**config.mk**
```make
export PLATFORM = asap7
export DESIGN_NAME = clause_table_walker
export DESIGN_NICKNAME = d
export VERILOG_FILES = /design/src/rtl/clause_walker_pkg.sv /design/src/rtl/clause_table_walker.sv
export SDC_FILE = /design/constraint.sdc
export NUM_CORES = 1
export LEC_CHECK = 0
export BUFFER_PORTS_ARGS = -buffer_cell BUFx2_ASAP7_75t_R
export CAP_MARGIN = 20
export CORE_MARGIN = 1
export CORE_UTILIZATION = 30
export CORNER = BC
export DETAILED_ROUTE_END_ITERATION = 12
export GPL_TIMING_DRIVEN = 0
export PLACE_DENSITY = 0.58
export SLEW_MARGIN = 20
export SYNTH_ARGS = -nofsm -noshare
export SYNTH_HDL_FRONTEND = slang
export SYNTH_SLANG_ARGS = --single-unit
```
**constraint.sdc**
```tcl
# times in ps, capacitances in fF
create_clock -name clock -period 215 [get_ports clock]
set_clock_uncertainty 10 [all_clocks]
set_input_delay 43 -clock clock [delete_from_list [all_inputs] [get_ports clock]]
set_output_delay 43 -clock clock [all_outputs]
set_load 5 [all_outputs]
```
**src/rtl/clause_walker_pkg.sv**
```systemverilog
//------------------------------------------------------------------------------
// Module  : clause_walker_pkg
// Brief   : Shared types and widths for the clause table walker.
// Rev     : 1.0 - initial release
//------------------------------------------------------------------------------
`default_nettype none

`ifndef CLAUSE_TABLE_BITS
`define CLAUSE_TABLE_BITS 3
`endif
`ifndef CLAUSE_TABLE_SIZE
`define CLAUSE_TABLE_SIZE 8
`endif
`ifndef MAX_CLAUSES_BITS
`define MAX_CLAUSES_BITS 8
`endif

package clause_walker_pkg;

    typedef enum logic [1:0] {
        IDLE  = 2'd0,
        FETCH = 2'd1,
        HOLD  = 2'd2,
        DONE  = 2'd3
    } walker_state_t;

    localparam int COUNT_BITS = `CLAUSE_TABLE_BITS + 1;

endpackage

`default_nettype wire

```
**src/rtl/clause_table_walker.sv**
```systemverilog
//------------------------------------------------------------------------------
// Module  : clause_table_walker
// Brief   : Walks the clause table from index 0 and streams each valid clause
//           index out over valid/ready. Optional CLAUSE_WALKER_SKIP_EN drops
//           entries equal to skip_clause.
// Rev     : 1.0 - initial release
//------------------------------------------------------------------------------
`default_nettype none

`ifndef CLAUSE_TABLE_BITS
`define CLAUSE_TABLE_BITS 3
`endif
`ifndef CLAUSE_TABLE_SIZE
`define CLAUSE_TABLE_SIZE 8
`endif
`ifndef MAX_CLAUSES_BITS
`define MAX_CLAUSES_BITS 8
`endif

import clause_walker_pkg::*;

module clause_table_walker #(
    parameter int TABLE_BITS  = `CLAUSE_TABLE_BITS,
    parameter int TABLE_SIZE  = `CLAUSE_TABLE_SIZE,
    parameter int CLAUSE_BITS = `MAX_CLAUSES_BITS
) (
    input  logic                   clock,
    input  logic                   reset,
    input  logic                   start,
    input  logic                   abort,
    output logic                   tbl_read,
    output logic [TABLE_BITS-1:0]  tbl_index,
    input  logic [CLAUSE_BITS-1:0] tbl_clause,
    input  logic                   tbl_error,
    output logic                   out_valid,
    output logic [CLAUSE_BITS-1:0] out_clause,
    input  logic                   out_ready,
    output logic                   busy,
    output logic                   done,
    output logic [TABLE_BITS:0]    count
`ifdef CLAUSE_WALKER_SKIP_EN
    ,
    input  logic [CLAUSE_BITS-1:0] skip_clause
`endif
);

    localparam logic [TABLE_BITS-1:0] LAST_IDX = TABLE_BITS'(TABLE_SIZE - 1);

    walker_state_t            state_q, state_d;
    logic [TABLE_BITS-1:0]    idx_q, idx_d;
    logic [TABLE_BITS:0]      count_q, count_d;
    logic [CLAUSE_BITS-1:0]   out_clause_q, out_clause_d;
    logic                     out_valid_q, out_valid_d;
    logic                     last_q, last_d;
    logic                     skip_hit;

`ifdef CLAUSE_WALKER_SKIP_EN
    assign skip_hit = (tbl_clause == skip_clause);
`else
    assign skip_hit = 1'b0;
`endif

    always_ff @(posedge clock) begin
        if (reset) begin
            state_q      <= IDLE;
            idx_q        <= '0;
            count_q      <= '0;
            out_clause_q <= '0;
            out_valid_q  <= 1'b0;
            last_q       <= 1'b0;
        end else begin
            state_q      <= state_d;
            idx_q        <= idx_d;
            count_q      <= count_d;
            out_clause_q <= out_clause_d;
            out_valid_q  <= out_valid_d;
            last_q       <= last_d;
        end
    end

    always_comb begin
        state_d      = state_q;
        idx_d        = idx_q;
        count_d      = count_q;
        out_clause_d = out_clause_q;
        out_valid_d  = out_valid_q;
        last_d       = last_q;

        case (state_q)
            IDLE: begin
                out_valid_d = 1'b0;
                if (start && !abort) begin
                    state_d = FETCH;
                    idx_d   = '0;
                    count_d = '0;
                end
            end
            FETCH: begin
                if (tbl_error) begin
                    state_d = DONE;
                end else if (skip_hit) begin
                    // Skipped entry: advance without emitting, same end rule as HOLD.
                    if (idx_q == LAST_IDX) begin
                        state_d = DONE;
                    end else begin
                        idx_d = idx_q + 1'b1;
                    end
                end else begin
                    out_clause_d = tbl_clause;
                    out_valid_d  = 1'b1;
                    last_d       = (idx_q == LAST_IDX);
                    state_d      = HOLD;
                end
            end
            HOLD: begin
                if (out_ready) begin
                    count_d     = count_q + 1'b1;
                    out_valid_d = 1'b0;
                    if (last_q) begin
                        state_d = DONE;
                    end else begin
                        idx_d   = idx_q + 1'b1;
                        state_d = FETCH;
                    end
                end
            end
            DONE: begin
                state_d = IDLE;
            end
            default: begin
                state_d     = IDLE;
                out_valid_d = 1'b0;
            end
        endcase

        // Abort overrides any pending transition, including a same-cycle handshake.
        if (abort && (state_q != IDLE)) begin
            state_d      = IDLE;
            out_valid_d  = 1'b0;
            idx_d        = idx_q;
            count_d      = count_q;
            out_clause_d = out_clause_q;
            last_d       = last_q;
        end
    end

    assign tbl_read   = (state_q == FETCH);
    assign tbl_index  = idx_q;
    assign out_valid  = out_valid_q;
    assign out_clause = out_clause_q;
    assign busy       = (state_q != IDLE);
    assign done       = (state_q == DONE);
    assign count      = count_q;

endmodule

`default_nettype wire

```
After elaboration in Yosys (flattened, before gate mapping)
Cells that the tools add are included.

Equal/unequal tests: 8. Muxes and demuxes: 15. Add/subtract/negate cells: 2. Bitwise logic cells: 2. Reduce and logical (&&, ||, !) cells: 13.

Operator list (number): 2-to-1 mux 3 bit (3); 2-to-1 mux 4 bit (2); inequality test 2 bit, second input constant (4); case mux 2 bit (4 select lines) (1); case mux 4 bit (2 select lines) (1); 2-to-1 mux 2 bit (3); case mux 3 bit (2 select lines) (1); AND reduction 3 bit (2); AND reduction 5 bit (1); adder 4 x 1 -> 4 bit, second input constant (1); == test 2 bit, second input constant (2); AND reduction 4 bit (1); nonzero test 2 bit (2); adder 3 x 1 -> 3 bit, second input constant (1); == test 3 bit, second input constant (1); 2-to-1 mux 1 bit (3); case mux 1 bit (3 select lines) (1); nonzero test 3 bit (1); == test 2 x 1 -> 1 bit, second input constant (1); logical AND 1 bit (2); zero test 2 bit (1); NOT 1 bit (2); AND reduction 2 bit (1); OR reduction 2 bit (1); zero test 1 bit (1).

Flip-flop bits (word level): 19. Input port bits: 14. Output and inout bits: 19. Word-level logic and storage cells: 46.

Depth between registers and ports, before layout
Gate-level depths: netlist (run 1).

Depth after elaboration: 4. Depth in mapped cells: 6. Depth with buffers taken out: 4.

Worst setup path before layout (run 1)
No wires, ideal clock.

Path type: reg-to-reg. Start: register state_q[1]. End: register out_clause_q[7], in the netlist out_clause[7]. Period minus slack after synthesis: 169.0 ps. Slack: 46.0 ps. Cell stages (with the launch flop): 7. Library setup time: 15.2 ps. Required time: 189.8 ps. Data arrival time: 143.9 ps. Path buffers: 2. Cells stage by stage: DFFHQNx1 -> INVx3 -> OR4x1 -> BUFx6f -> BUFx12f -> NAND2x1 -> OA211x2.

Longest elaborated chain between the ends: 4. Elaborated cells on any way between the ends: 5. Those cells by class: 1 x eq/ne; 1 x bitwise; 3 x reduce/logical.

Ends and longest elaborated chain: start, declared (RTL line clause_table_walker.sv:49) `walker_state_t state_q, state_d;`; start signal, assigned (RTL line clause_table_walker.sv:72) `state_q <= state_d;`; nonzero test 2 bit (RTL line clause_table_walker.sv:137) `if (abort && (state_q != IDLE)) begin`; logical AND 1 bit (RTL line clause_table_walker.sv:137); NOT 1 bit (no source line); AND reduction 3 bit (no source line) (*); end signal, assigned (RTL line clause_table_walker.sv:75) `out_clause_q <= out_clause_d;`; end, declared (RTL line clause_table_walker.sv:52) `logic [CLAUSE_BITS-1:0] out_clause_q, out_clause_d;`.

Every way passes the cells marked *; elsewhere a longest branch is shown, timed or not. A chain may end at the register's enable or synchronous reset.

Worst setup path in the final report (run 1)
Start: register state_q[1]. End: output tbl_read.

Longest elaborated chain between the ends: 1.

Ends and longest elaborated chain: == test 2 x 1 -> 1 bit (RTL line clause_table_walker.sv:147) `assign tbl_read = (state_q == FETCH);`; end, declared (RTL line clause_table_walker.sv:31) `output logic tbl_read,`.

No other way between the ends.

==> impl_metrics.yaml, run 1 <==
status:
  status: "finished clean"
timing:
  whs_ps: 5.77
  finalMaxSlewViolations: 0
  rsz0062_at_grt: "false"
  finalCriticalPeriod_ps: 201
  max_freq_mhz: 4970
  tns_ps: 0
  period_share: 0.936
  setup_ws_ps: 13.7
  tightestPinTransition_ps: 42.2
  finalHoldViolCount: 0
  setup_viol: 0
  relSlewSlack: 0.868
finish:
  finalCoreUtilization: 0.402
  multi_input_area_sq_um: 7.32
  register_area_sq_um: 5.55
  drive_above_1_share: 0.405
  fin_nets: 168
  nFillCells: 253
  syn_to_final_growth_pct: 27.8
  instances_no_fill: 203
  n_antenna_cell: 0
floorplanning:
  start_util: 0.314
  rows: 25
  chipHeight_um: 9.02
  core-area_sq_um: 47.0
  fp.dieW_um: 9.02
  die_area_sq_um: 81.3
  ios: 33
setup_path:
  cp.arrival_ps: 148
  startpoint: "state_q[1]$_SDFFE_PP0P_"
  rr_worst_depth: 7
  end_kind: "primary output"
  rr_endpoint: "out_clause[7]$_SDFFE_PP0P_"
  r2r_slack_ps: 39
  required_ps: 162
  crit_path_start_kind: "register"
  path_class: "register to primary output"
  crit_fanout: 10
  r2r_start: "state_q[1]$_SDFFE_PP0P_"
detailed_routing:
  drt-m2-wl_um: 116
  drt_first_iter_violations: 40
  dr.pass1.iters: 2
  m3WireLength_um: 139
  vias_per_cell: 5.65
  ant_nets: 0
  drc: 0
  routed-wl-m4_um: 31
  routed_wl_um: 300
  wire_per_inst_um: 1.48
  vias: 1146
place:
  dpl.hpwl_um: 231
  place_ws_ps: 37.2
  gp_congestion: 0.501
  placed_cells: 198
  port_buffers: 31
logic_synthesis:
  netlist_area_sq_um: 14.8
  ys_seq_area_frac: 0.375
  synth_cells: 117
  synth_cell_types: 24
  ys_ff_latch: 19
  syn_avg_cell_area_sq_um: 0.126
  ys.warnings.count: 1
  synth_fp_nets: 131
grt:
  grt_max_degree: 11
  grtUsageTotal: 0.0472
  grt_pass1_wl_um: 483
  first_global_vias: 1191
  overflow: 0
cts:
  cts_tree: "done"
  cts.sinks: 19
  cts_root_buf: "BUFx2"
  cts-buffers-inserted: 3
  htreeDepth: 1
  cts.clk_slew.worst_paths_ps: 24
  clk_path_buf_depth: 2
  clk_latency_ps: 33
pwr:
  power_density_mw_per_mm2: 13200
  p_leak_uw: 0.0117
  ir_drop_uv: 2680
hold_path:
  holdPathEnd: "tbl_index[1]$_SDFFE_PP0P_"
  min_from: "reset"
  min_path_type: "primary input to register"
  whs_path_depth: 2
flow_run:
  maxCapViolations: 0
[cells in the final DEF (no fill, tap or decap)]
cell type	Yosys	routed
AO21x1	4	4
AO221x2	1	1
OA211x2	11	11
AND3x1	5	5
AOI21x1	6	6
AND3x4	1	1
AND2x2	2	2
DFFHQNx2	0	1
OR4x1	4	4
INVx1	21	21
DFFHQNx1	19	18
OR5x1	1	1
BUFx6f	3	3
OA21x2	1	1
AOI211x1	3	3
INVx3	2	2
OAI21x1	3	3
INVx2	1	1
BUFx3	1	2
BUFx12f	1	1
BUFx2	0	35
OA22x2	1	1
NAND2x1	13	13
OR3x1	5	5
AND5x1	3	3
NOR2x1	5	5
[worst max path at each step]
stage | to | slack [ps] | cells past startpoint
floorplan | out_clause[7]$_SDFFE_PP0P_ | 46 | 6
global placement | tbl_read | 36 | 4
detailed placement | tbl_read | 37 | 4
CTS | tbl_read | 13 | 4
global route | tbl_read | 6 | 5
finish | tbl_read | 14 | 4
[report_power, final]
part / total [uW] / internal, uW / switching (uW) / leakage, uW
combinational: 44.4 / 19.1 / 25.4 / 0.00833
clock: 66.3 / 24.9 / 41.4 / 0.000174
sequential: 138 / 136 / 1.97 / 0.00317
total: 249 / 180 / 68.7 / 0.0117
[state kept, by name (all words and copies together), names as in the netlist]
name / cells
state_q: 2
tbl_index: 3
out_clause: 8
count: 4
out_valid: 1
last_q: 1
[metal layers]
metal | track usage | vias up | part of all wire
M1 | - | 471 | -
M2 | 0.0947 | 599 | 0.39
M3 | 0.0927 | 60 | 0.46
M4 | 0.0245 | 16 | 0.10
M5 | 0.0185 | 0 | 0.040
M6 | 0 | 0 | 0
M7 | 0 | - | 0
[critical path: stages (launching register included)]
cell	delay (ps)
DFFHQNx2	46
BUFx3	23
NAND2x1	15
INVx1	9
BUFx2	20
[cell families after synthesis]
logic type      after synthesis  synth area share
compound gates               30             0.245
buf+inv                      29             0.129
flops                        19             0.375
simple gates                 39             0.251
[what timing repair did]
item | 4_1_cts | 5_1_grt
gates resized for setup | 1 | 0
endpoints found under the setup margin | 1 | 0
hold endpoints to repair | 0 | 0
setup buffers | 1 | 0
hold buffers | 0 | 0
[cell usage after synthesis]
| cell | n | area share |
|---|---|---|
| OR4x1 | 4 | 0.028 |
| INVx2 | 1 | 0.0039 |
| AO221x2 | 1 | 0.011 |
| OA21x2 | 1 | 0.0069 |
| AOI21x1 | 6 | 0.047 |
| AOI211x1 | 3 | 0.036 |
| OR5x1 | 1 | 0.0079 |
| NOR2x1 | 5 | 0.030 |
| OA22x2 | 1 | 0.0099 |
| DFFHQNx1 | 19 | 0.38 |
| AND2x2 | 2 | 0.012 |
| OR3x1 | 5 | 0.030 |
| OA211x2 | 11 | 0.087 |
| INVx3 | 2 | 0.0099 |
| AND3x1 | 5 | 0.030 |
| INVx1 | 21 | 0.062 |
| OAI21x1 | 3 | 0.024 |
| BUFx6f | 3 | 0.030 |
| AO21x1 | 4 | 0.024 |
| AND3x4 | 1 | 0.014 |
| AND5x1 | 3 | 0.024 |
| BUFx3 | 1 | 0.0059 |
| BUFx12f | 1 | 0.018 |
| NAND2x1 | 13 | 0.077 |
[cell type report]
| class | count | share of cell area |
|---|---|---|
| buffer | 5 | 0.0417 |
| clock buffer | 4 | 0.0154 |
| inverter | 24 | 0.0595 |
| multi-input combinational | 69 | 0.388 |
| sequential | 19 | 0.294 |
| tap | 50 | 0.0772 |
| timing repair buffer | 32 | 0.124 |
[through the flow]
stage | area (sq um) | total power, uW
after floorplan | 14.8 | 176
after global placement | 18.5 | 188
after detailed placement | 18.5 | 188
after CTS | 18.9 | 251
after global routing | 18.9 | 259
final | 18.9 | 249
Power figures use the tool's default switching activity.
==> inputs of run 2 (changes only) <==
--- a/config.mk
+++ b/config.mk
@@ -7,11 +7,10 @@
 export LEC_CHECK = 0
 export BUFFER_PORTS_ARGS = -buffer_cell BUFx2_ASAP7_75t_R
 export CAP_MARGIN = 20
-export CORE_MARGIN = 1
+export CORE_MARGIN = 1.5
 export CORE_UTILIZATION = 30
 export CORNER = BC
 export DETAILED_ROUTE_END_ITERATION = 12
-export GPL_TIMING_DRIVEN = 0
 export PLACE_DENSITY = 0.58
 export SLEW_MARGIN = 20
 export SYNTH_ARGS = -nofsm -noshare
==> run 2 against run 1 <==
  * Die area is 23% higher
  * Largest power group unchanged
  * Routed wire length is 3.3% higher
  * Critical path depth did not move
  * Design area decreased by 1.9%
  * Clock-buffer cell count is the same
  * Non-clock buffer count is the same
  * Utilization decreased by 0.78 points
  * Via count fell by 1.5%
  * Register-to-register slack worse by 12 ps
  * Cell count unchanged
  * Sequential power about the same
  * Highest routed layer unchanged
==> impl_metrics.yaml, run 2 (synthesis gave the netlist of run 1 again) <==
cts:
  htreeDepth: 1
  clk_path_buf_depth: 2
  cts_root_buf: "BUFx2"
  cts-buffers-inserted: 3
  clk_latency_ps: 34
  cts-hold-fix-buffers: 0
  cts.clk_slew.worst_paths_ps: 24
  cts.sinks: 19
  cts_tree: "done"
setup_path:
  cp_num_buf_inv: 3
  end_kind: "primary output"
  startpoint: "state_q[0]$_SDFFE_PP0P_"
  path_depth: 4
  crit_path_start_kind: "register"
  path_delay_family: "flip-flops"
  path_class: "register to primary output"
  required_ps: 162
  rr_worst_depth: 6
  r2r_start: "state_q[1]$_SDFFE_PP0P_"
  setup.worst_path.end: "tbl_read"
  crit_fanout: 8
  cp_cell_sequence: "INVx2, NAND2x1, INVx1, BUFx2"
  r2r_slack_ps: 28
  cp.arrival_ps: 152
  max_stage_delay_ps: 59
  rr_endpoint: "out_clause[5]$_SDFFE_PP0P_"
  cp_slowest_cell: "DFFHQNx1"
floorplanning:
  die_area_sq_um: 100
  ios: 33
  core-area_sq_um: 47.0
  chipHeight_um: 10.0
  rows: 25
  start_util: 0.314
  fp.dieW_um: 10.0
grt:
  first_global_vias: 1100
  grt_pass1_wl_um: 502
  overflow: 0
  grt_max_degree: 18
  grtUsageTotal: 0.0389
timing:
  tns_ps: 0
  rsz0062_at_grt: "false"
  setup_ws_ps: 10.0
  relSlewSlack: 0.850
  setup_viol: 0
  period_share: 0.953
  whs_ps: 16.2
  finalCriticalPeriod_ps: 205
  finalMaxSlewViolations: 0
  finalHoldViolCount: 0
  tightestPinTransition_ps: 48.1
  max_freq_mhz: 4880
flow_run:
  maxCapViolations: 0
place:
  port_buffers: 32
  placed_cells: 198
  dpl.hpwl_um: 245
  gp_congestion: 0.515
  place_ws_ps: 26.8
finish:
  fin_nets: 168
  syn_to_final_growth_pct: 25.4
  nFillCells: 257
  drive_above_1_share: 0.405
  instances_no_fill: 203
  final_common_cell: "BUFx2"
  n_antenna_cell: 0
  layout_common_cells: "BUFx2 (36), INVx1 (21), DFFHQNx1 (18)"
  largest_reg_flops: 8
pwr:
  ir_drop_uv: 2790
  p_leak_uw: 0.0108
  power_density_mw_per_mm2: 13300
detailed_routing:
  ant_nets: 0
  vias: 1129
  routed_wl_um: 310
  vias_per_cell: 5.56
  wire_per_inst_um: 1.53
  drt_first_iter_violations: 13
  drc: 0
  dr.pass1.iters: 3
hold_path:
  min_path_type: "primary input to register"
status:
  status: "finished clean"
[run 2: what timing repair did]
action	4_1_cts	5_1_grt
setup endpoints to repair	2	1
hold endpoints to repair	0	0
setup buffers	0	1
resized for setup	1	0
gates cloned	0	0
[run 2: final cells by class]
class	instances	area, sq um	area share
flip-flops and latches	19	5.55	0.300
well taps	50	1.46	0.0787
clock buffers	4	0.292	0.0157
multi-input cells	69	7.32	0.395
repair buffers	37	2.77	0.150
inverters	24	1.12	0.0606
[run 2: power breakdown]
part           switching [uW]  internal (uW)
Clock                    40.7           24.9
Combinational            24.2           17.6
Sequential               2.98            136
Total                    67.9            179
[run 2: worst min-delay path by stage]
stage                           startpoint                endpoint  slack (ps)  cells after the start
floorplan           out_valid$_SDFFE_PP0P_  out_valid$_SDFFE_PP0P_          35                      2
global placement    out_valid$_SDFFE_PP0P_  out_valid$_SDFFE_PP0P_          36                      2
detailed placement  out_valid$_SDFFE_PP0P_  out_valid$_SDFFE_PP0P_          36                      2
CTS                              tbl_error  out_valid$_SDFFE_PP0P_          16                      3
global route                     tbl_error  out_valid$_SDFFE_PP0P_          16                      3
finish                           tbl_error  out_valid$_SDFFE_PP0P_          16                      3
[run 2: worst register-to-register path: stages, from the launching register on]
cell      delay, ps
DFFHQNx2         53
BUFx3            23
INVx3             8
OR4x1            26
BUFx3            27
NAND2x1          14
OA211x2          20
[run 2: layer usage]
| metal | vias up | global-route usage | routed length (um) | share of wire |
|---|---|---|---|---|
| M6 | 0 | 0 | 0 | 0 |
| M3 | 57 | 0.0731 | 137 | 0.44 |
| M1 | 471 | - | - | - |
| M5 | 0 | 0.0105 | 11 | 0.035 |
| M4 | 14 | 0.0260 | 33 | 0.11 |
| M2 | 587 | 0.0805 | 127 | 0.41 |
| M7 | - | 0 | 0 | 0 |
[run 2: through the flow]
step / total power (uW) / instance area, sq um / util
6_report: 247 / 18.5 / 0.394
3_3_place_gp: 186 / 18.1 / 0.385
2_1_floorplan: 176 / 14.8 / -
3_5_place_dp: 186 / 18.1 / 0.385
4_1_cts: 249 / 18.4 / 0.392
5_1_grt: 255 / 18.5 / 0.394
==> inputs of run 3 (changes only) <==
--- a/config.mk
+++ b/config.mk
@@ -11,7 +11,7 @@
 export CORE_UTILIZATION = 30
 export CORNER = BC
 export DETAILED_ROUTE_END_ITERATION = 12
-export PLACE_DENSITY = 0.58
+export PLACE_DENSITY = 0.6
 export SLEW_MARGIN = 20
 export SYNTH_ARGS = -nofsm -noshare
 export SYNTH_HDL_FRONTEND = slang
==> constraint.sdc (replaced) <==
# times in ps, capacitances in fF
create_clock -name clock -period 180 [get_ports clock]
set_clock_uncertainty 10 [all_clocks]
set_input_delay 36 -clock clock [delete_from_list [all_inputs] [get_ports clock]]
set_output_delay 36 -clock clock [all_outputs]
set_load 5 [all_outputs]
==> run 3 against run 2 <==
  * Global-route usage up 0.33 points
  * Non-clock buffer count is 7 higher
  * Via count is 3.8% higher
  * Sequential power up 19%
  * Combinational power grew 51%
==> impl_metrics.yaml, run 3 (synthesis gave the netlist of run 1 again) <==
status:
  status: "finished clean"
pwr:
  clkPwrFrac: 0.258
  power_switching_uw: 85.3
  internal-power_uw: 222
  power_uw: 308
  swShare: 0.277
  power_density_mw_per_mm2: 15600
  p_leak_uw: 0.0128
  ir_drop_uv: 2940
  comb_power_share: 0.206
  seq_power_share: 0.537
cts:
  clk_latency_ps: 34
  cts_tree: "done"
  cts.sinks: 19
  htreeDepth: 1
  cts-hold-fix-buffers: 0
  cts_root_buf: "BUFx2"
  cts-buffers-inserted: 3
  clk_path_buf_depth: 2
  cts.clk_slew.worst_paths_ps: 24
detailed_routing:
  vias_per_cell: 5.58
  drt_first_iter_violations: 11
  ant_nets: 0
  m3WireLength_um: 153
  routed-wl-m4_um: 32
  routed_wl_um: 330
  dr.pass1.iters: 2
  drt-m2-wl_um: 129
  drc: 0
  top_layer: "M5"
  vias: 1172
  wire_per_inst_um: 1.57
finish:
  layout_common_cells: "BUFx2 (34), INVx1 (20), DFFHQNx1 (17)"
  final_common_cell: "BUFx2"
  nFillCells: 259
  finalCoreUtilization: 0.420
  n_antenna_cell: 0
  fin_nets: 175
  instances_no_fill: 210
  drive_above_1_share: 0.456
  largest_reg_flops: 8
  syn_to_final_growth_pct: 33.9
timing:
  max_freq_mhz: 5610
  relSlewSlack: 0.868
  finalCriticalPeriod_ps: 178
  setup_viol: 0
  finalMaxSlewViolations: 0
  period_share: 0.991
  finalHoldViolCount: 0
  rsz0062_at_grt: "true"
  tightestPinTransition_ps: 42.1
floorplanning:
  fp.dieW_um: 10.0
  die_area_sq_um: 100
  chipHeight_um: 10.0
  rows: 25
  ios: 33
  core-area_sq_um: 47.0
  start_util: 0.314
flow_run:
  maxCapViolations: 0
setup_path:
  crit_path_start_kind: "register"
  cp_slowest_cell: "DFFHQNx1"
  path_class: "register to primary output"
  cp_num_buf_inv: 4
  crit_top_cell: "BUFx6f"
  cp.arrival_ps: 132
  path_delay_family: "flip-flops"
  max_stage_delay_ps: 44
  end_kind: "primary output"
  required_ps: 134
  crit_fanout: 5
  cp_cell_sequence: "BUFx6f, INVx4, NAND2x2, INVx2, BUFx6f"
hold_path:
  min_path_type: "primary input to register"
grt:
  grt_pass1_wl_um: 542
  overflow: 0
  grt_max_degree: 17
  first_global_vias: 1166
  grtUsageTotal: 0.0422
place:
  dpl.hpwl_um: 250
  gp_congestion: 0.478
  placed_cells: 199
  port_buffers: 32
[run 3: cell count changes in the layout (fill, tap and decap cells not counted), sizes merged]
cell	before	now
BUF	41	48
[run 3: per-layer routing]
| layer | global-route usage | up-vias |
|---|---|---|
| M1 | - | 485 |
| M2 | 0.0885 | 614 |
| M3 | 0.0803 | 56 |
| M4 | 0.0207 | 17 |
| M5 | 0.0164 | 0 |
| M6 | 0 | 0 |
| M7 | 0 | - |
[run 3: metrics by stage]
| step | instance area [sq um] | hold WS [ps] | setup slack [ps] | setup TNS (ps) |
|---|---|---|---|---|
| global placement | 18.3 | 36.1 | 7.79 | 0 |
| CTS | 19.6 | 9.02 | -0.695 | -0.821 |
| finish | 19.8 | 9.95 | 1.64 | 0 |
| global route | 19.8 | 8.59 | -4.07 | -7.55 |
| detailed placement | 18.3 | 36.0 | 6.29 | 0 |
| floorplan | 14.8 | 33.1 | 10.9 | 0 |
[run 3: power groups by stage]
stage	logic [uW]	registers, uW	clock network, uW
after detailed placement	51.9	172	0
after CTS	61.4	165	81.6
after global routing	65.9	166	86.0
after floorplan	38.4	172	0
final	63.2	165	79.3
after global placement	51.5	172	0
[run 3: worst register-to-register path, stage delays in order, from the launching register on]
cell and delay (ps):
DFFHQNx1 44, BUFx6f 16, BUFx6f 13, BUFx4f 15, AND3x4 23, AND5x1 31, AO221x2 17
[run 3: worst paths after layout]
| path | from | end | slack [ps] | cells past startpoint |
|---|---|---|---|---|
| setup / recovery | state_q[0]$_SDFFE_PP0P_ | tbl_read | 2 | 5 |
| hold / removal | tbl_clause[5] | out_clause[5]$_SDFFE_PP0P_ | 10 | 2 |
| setup reg to reg | state_q[0]$_SDFFE_PP0P_ | count[2]$_SDFFE_PP0P_ | 5 | 6 |
| hold reg to reg | out_valid$_SDFFE_PP0P_ | out_valid$_SDFFE_PP0P_ | 36 | 2 |
[run 3: what timing repair did]
item / 4_1_cts / 5_1_grt
endpoints found under the setup margin: 3 / 5
hold endpoints to repair: 0 / 0
gates cloned: 0 / 0
pin swaps: 1 / 3
setup buffers: 6 / 1
resized for setup: 14 / 5
[run 3: final cells by class]
type	count	area, sq um	area share
Inverter	24	1.17	0.0590
Multi-Input combinational cell	69	7.49	0.379
Timing Repair Buffer	44	3.79	0.192
Clock buffer	4	0.292	0.0147
Sequential cell	19	5.57	0.282
Tap cell	50	1.46	0.0737
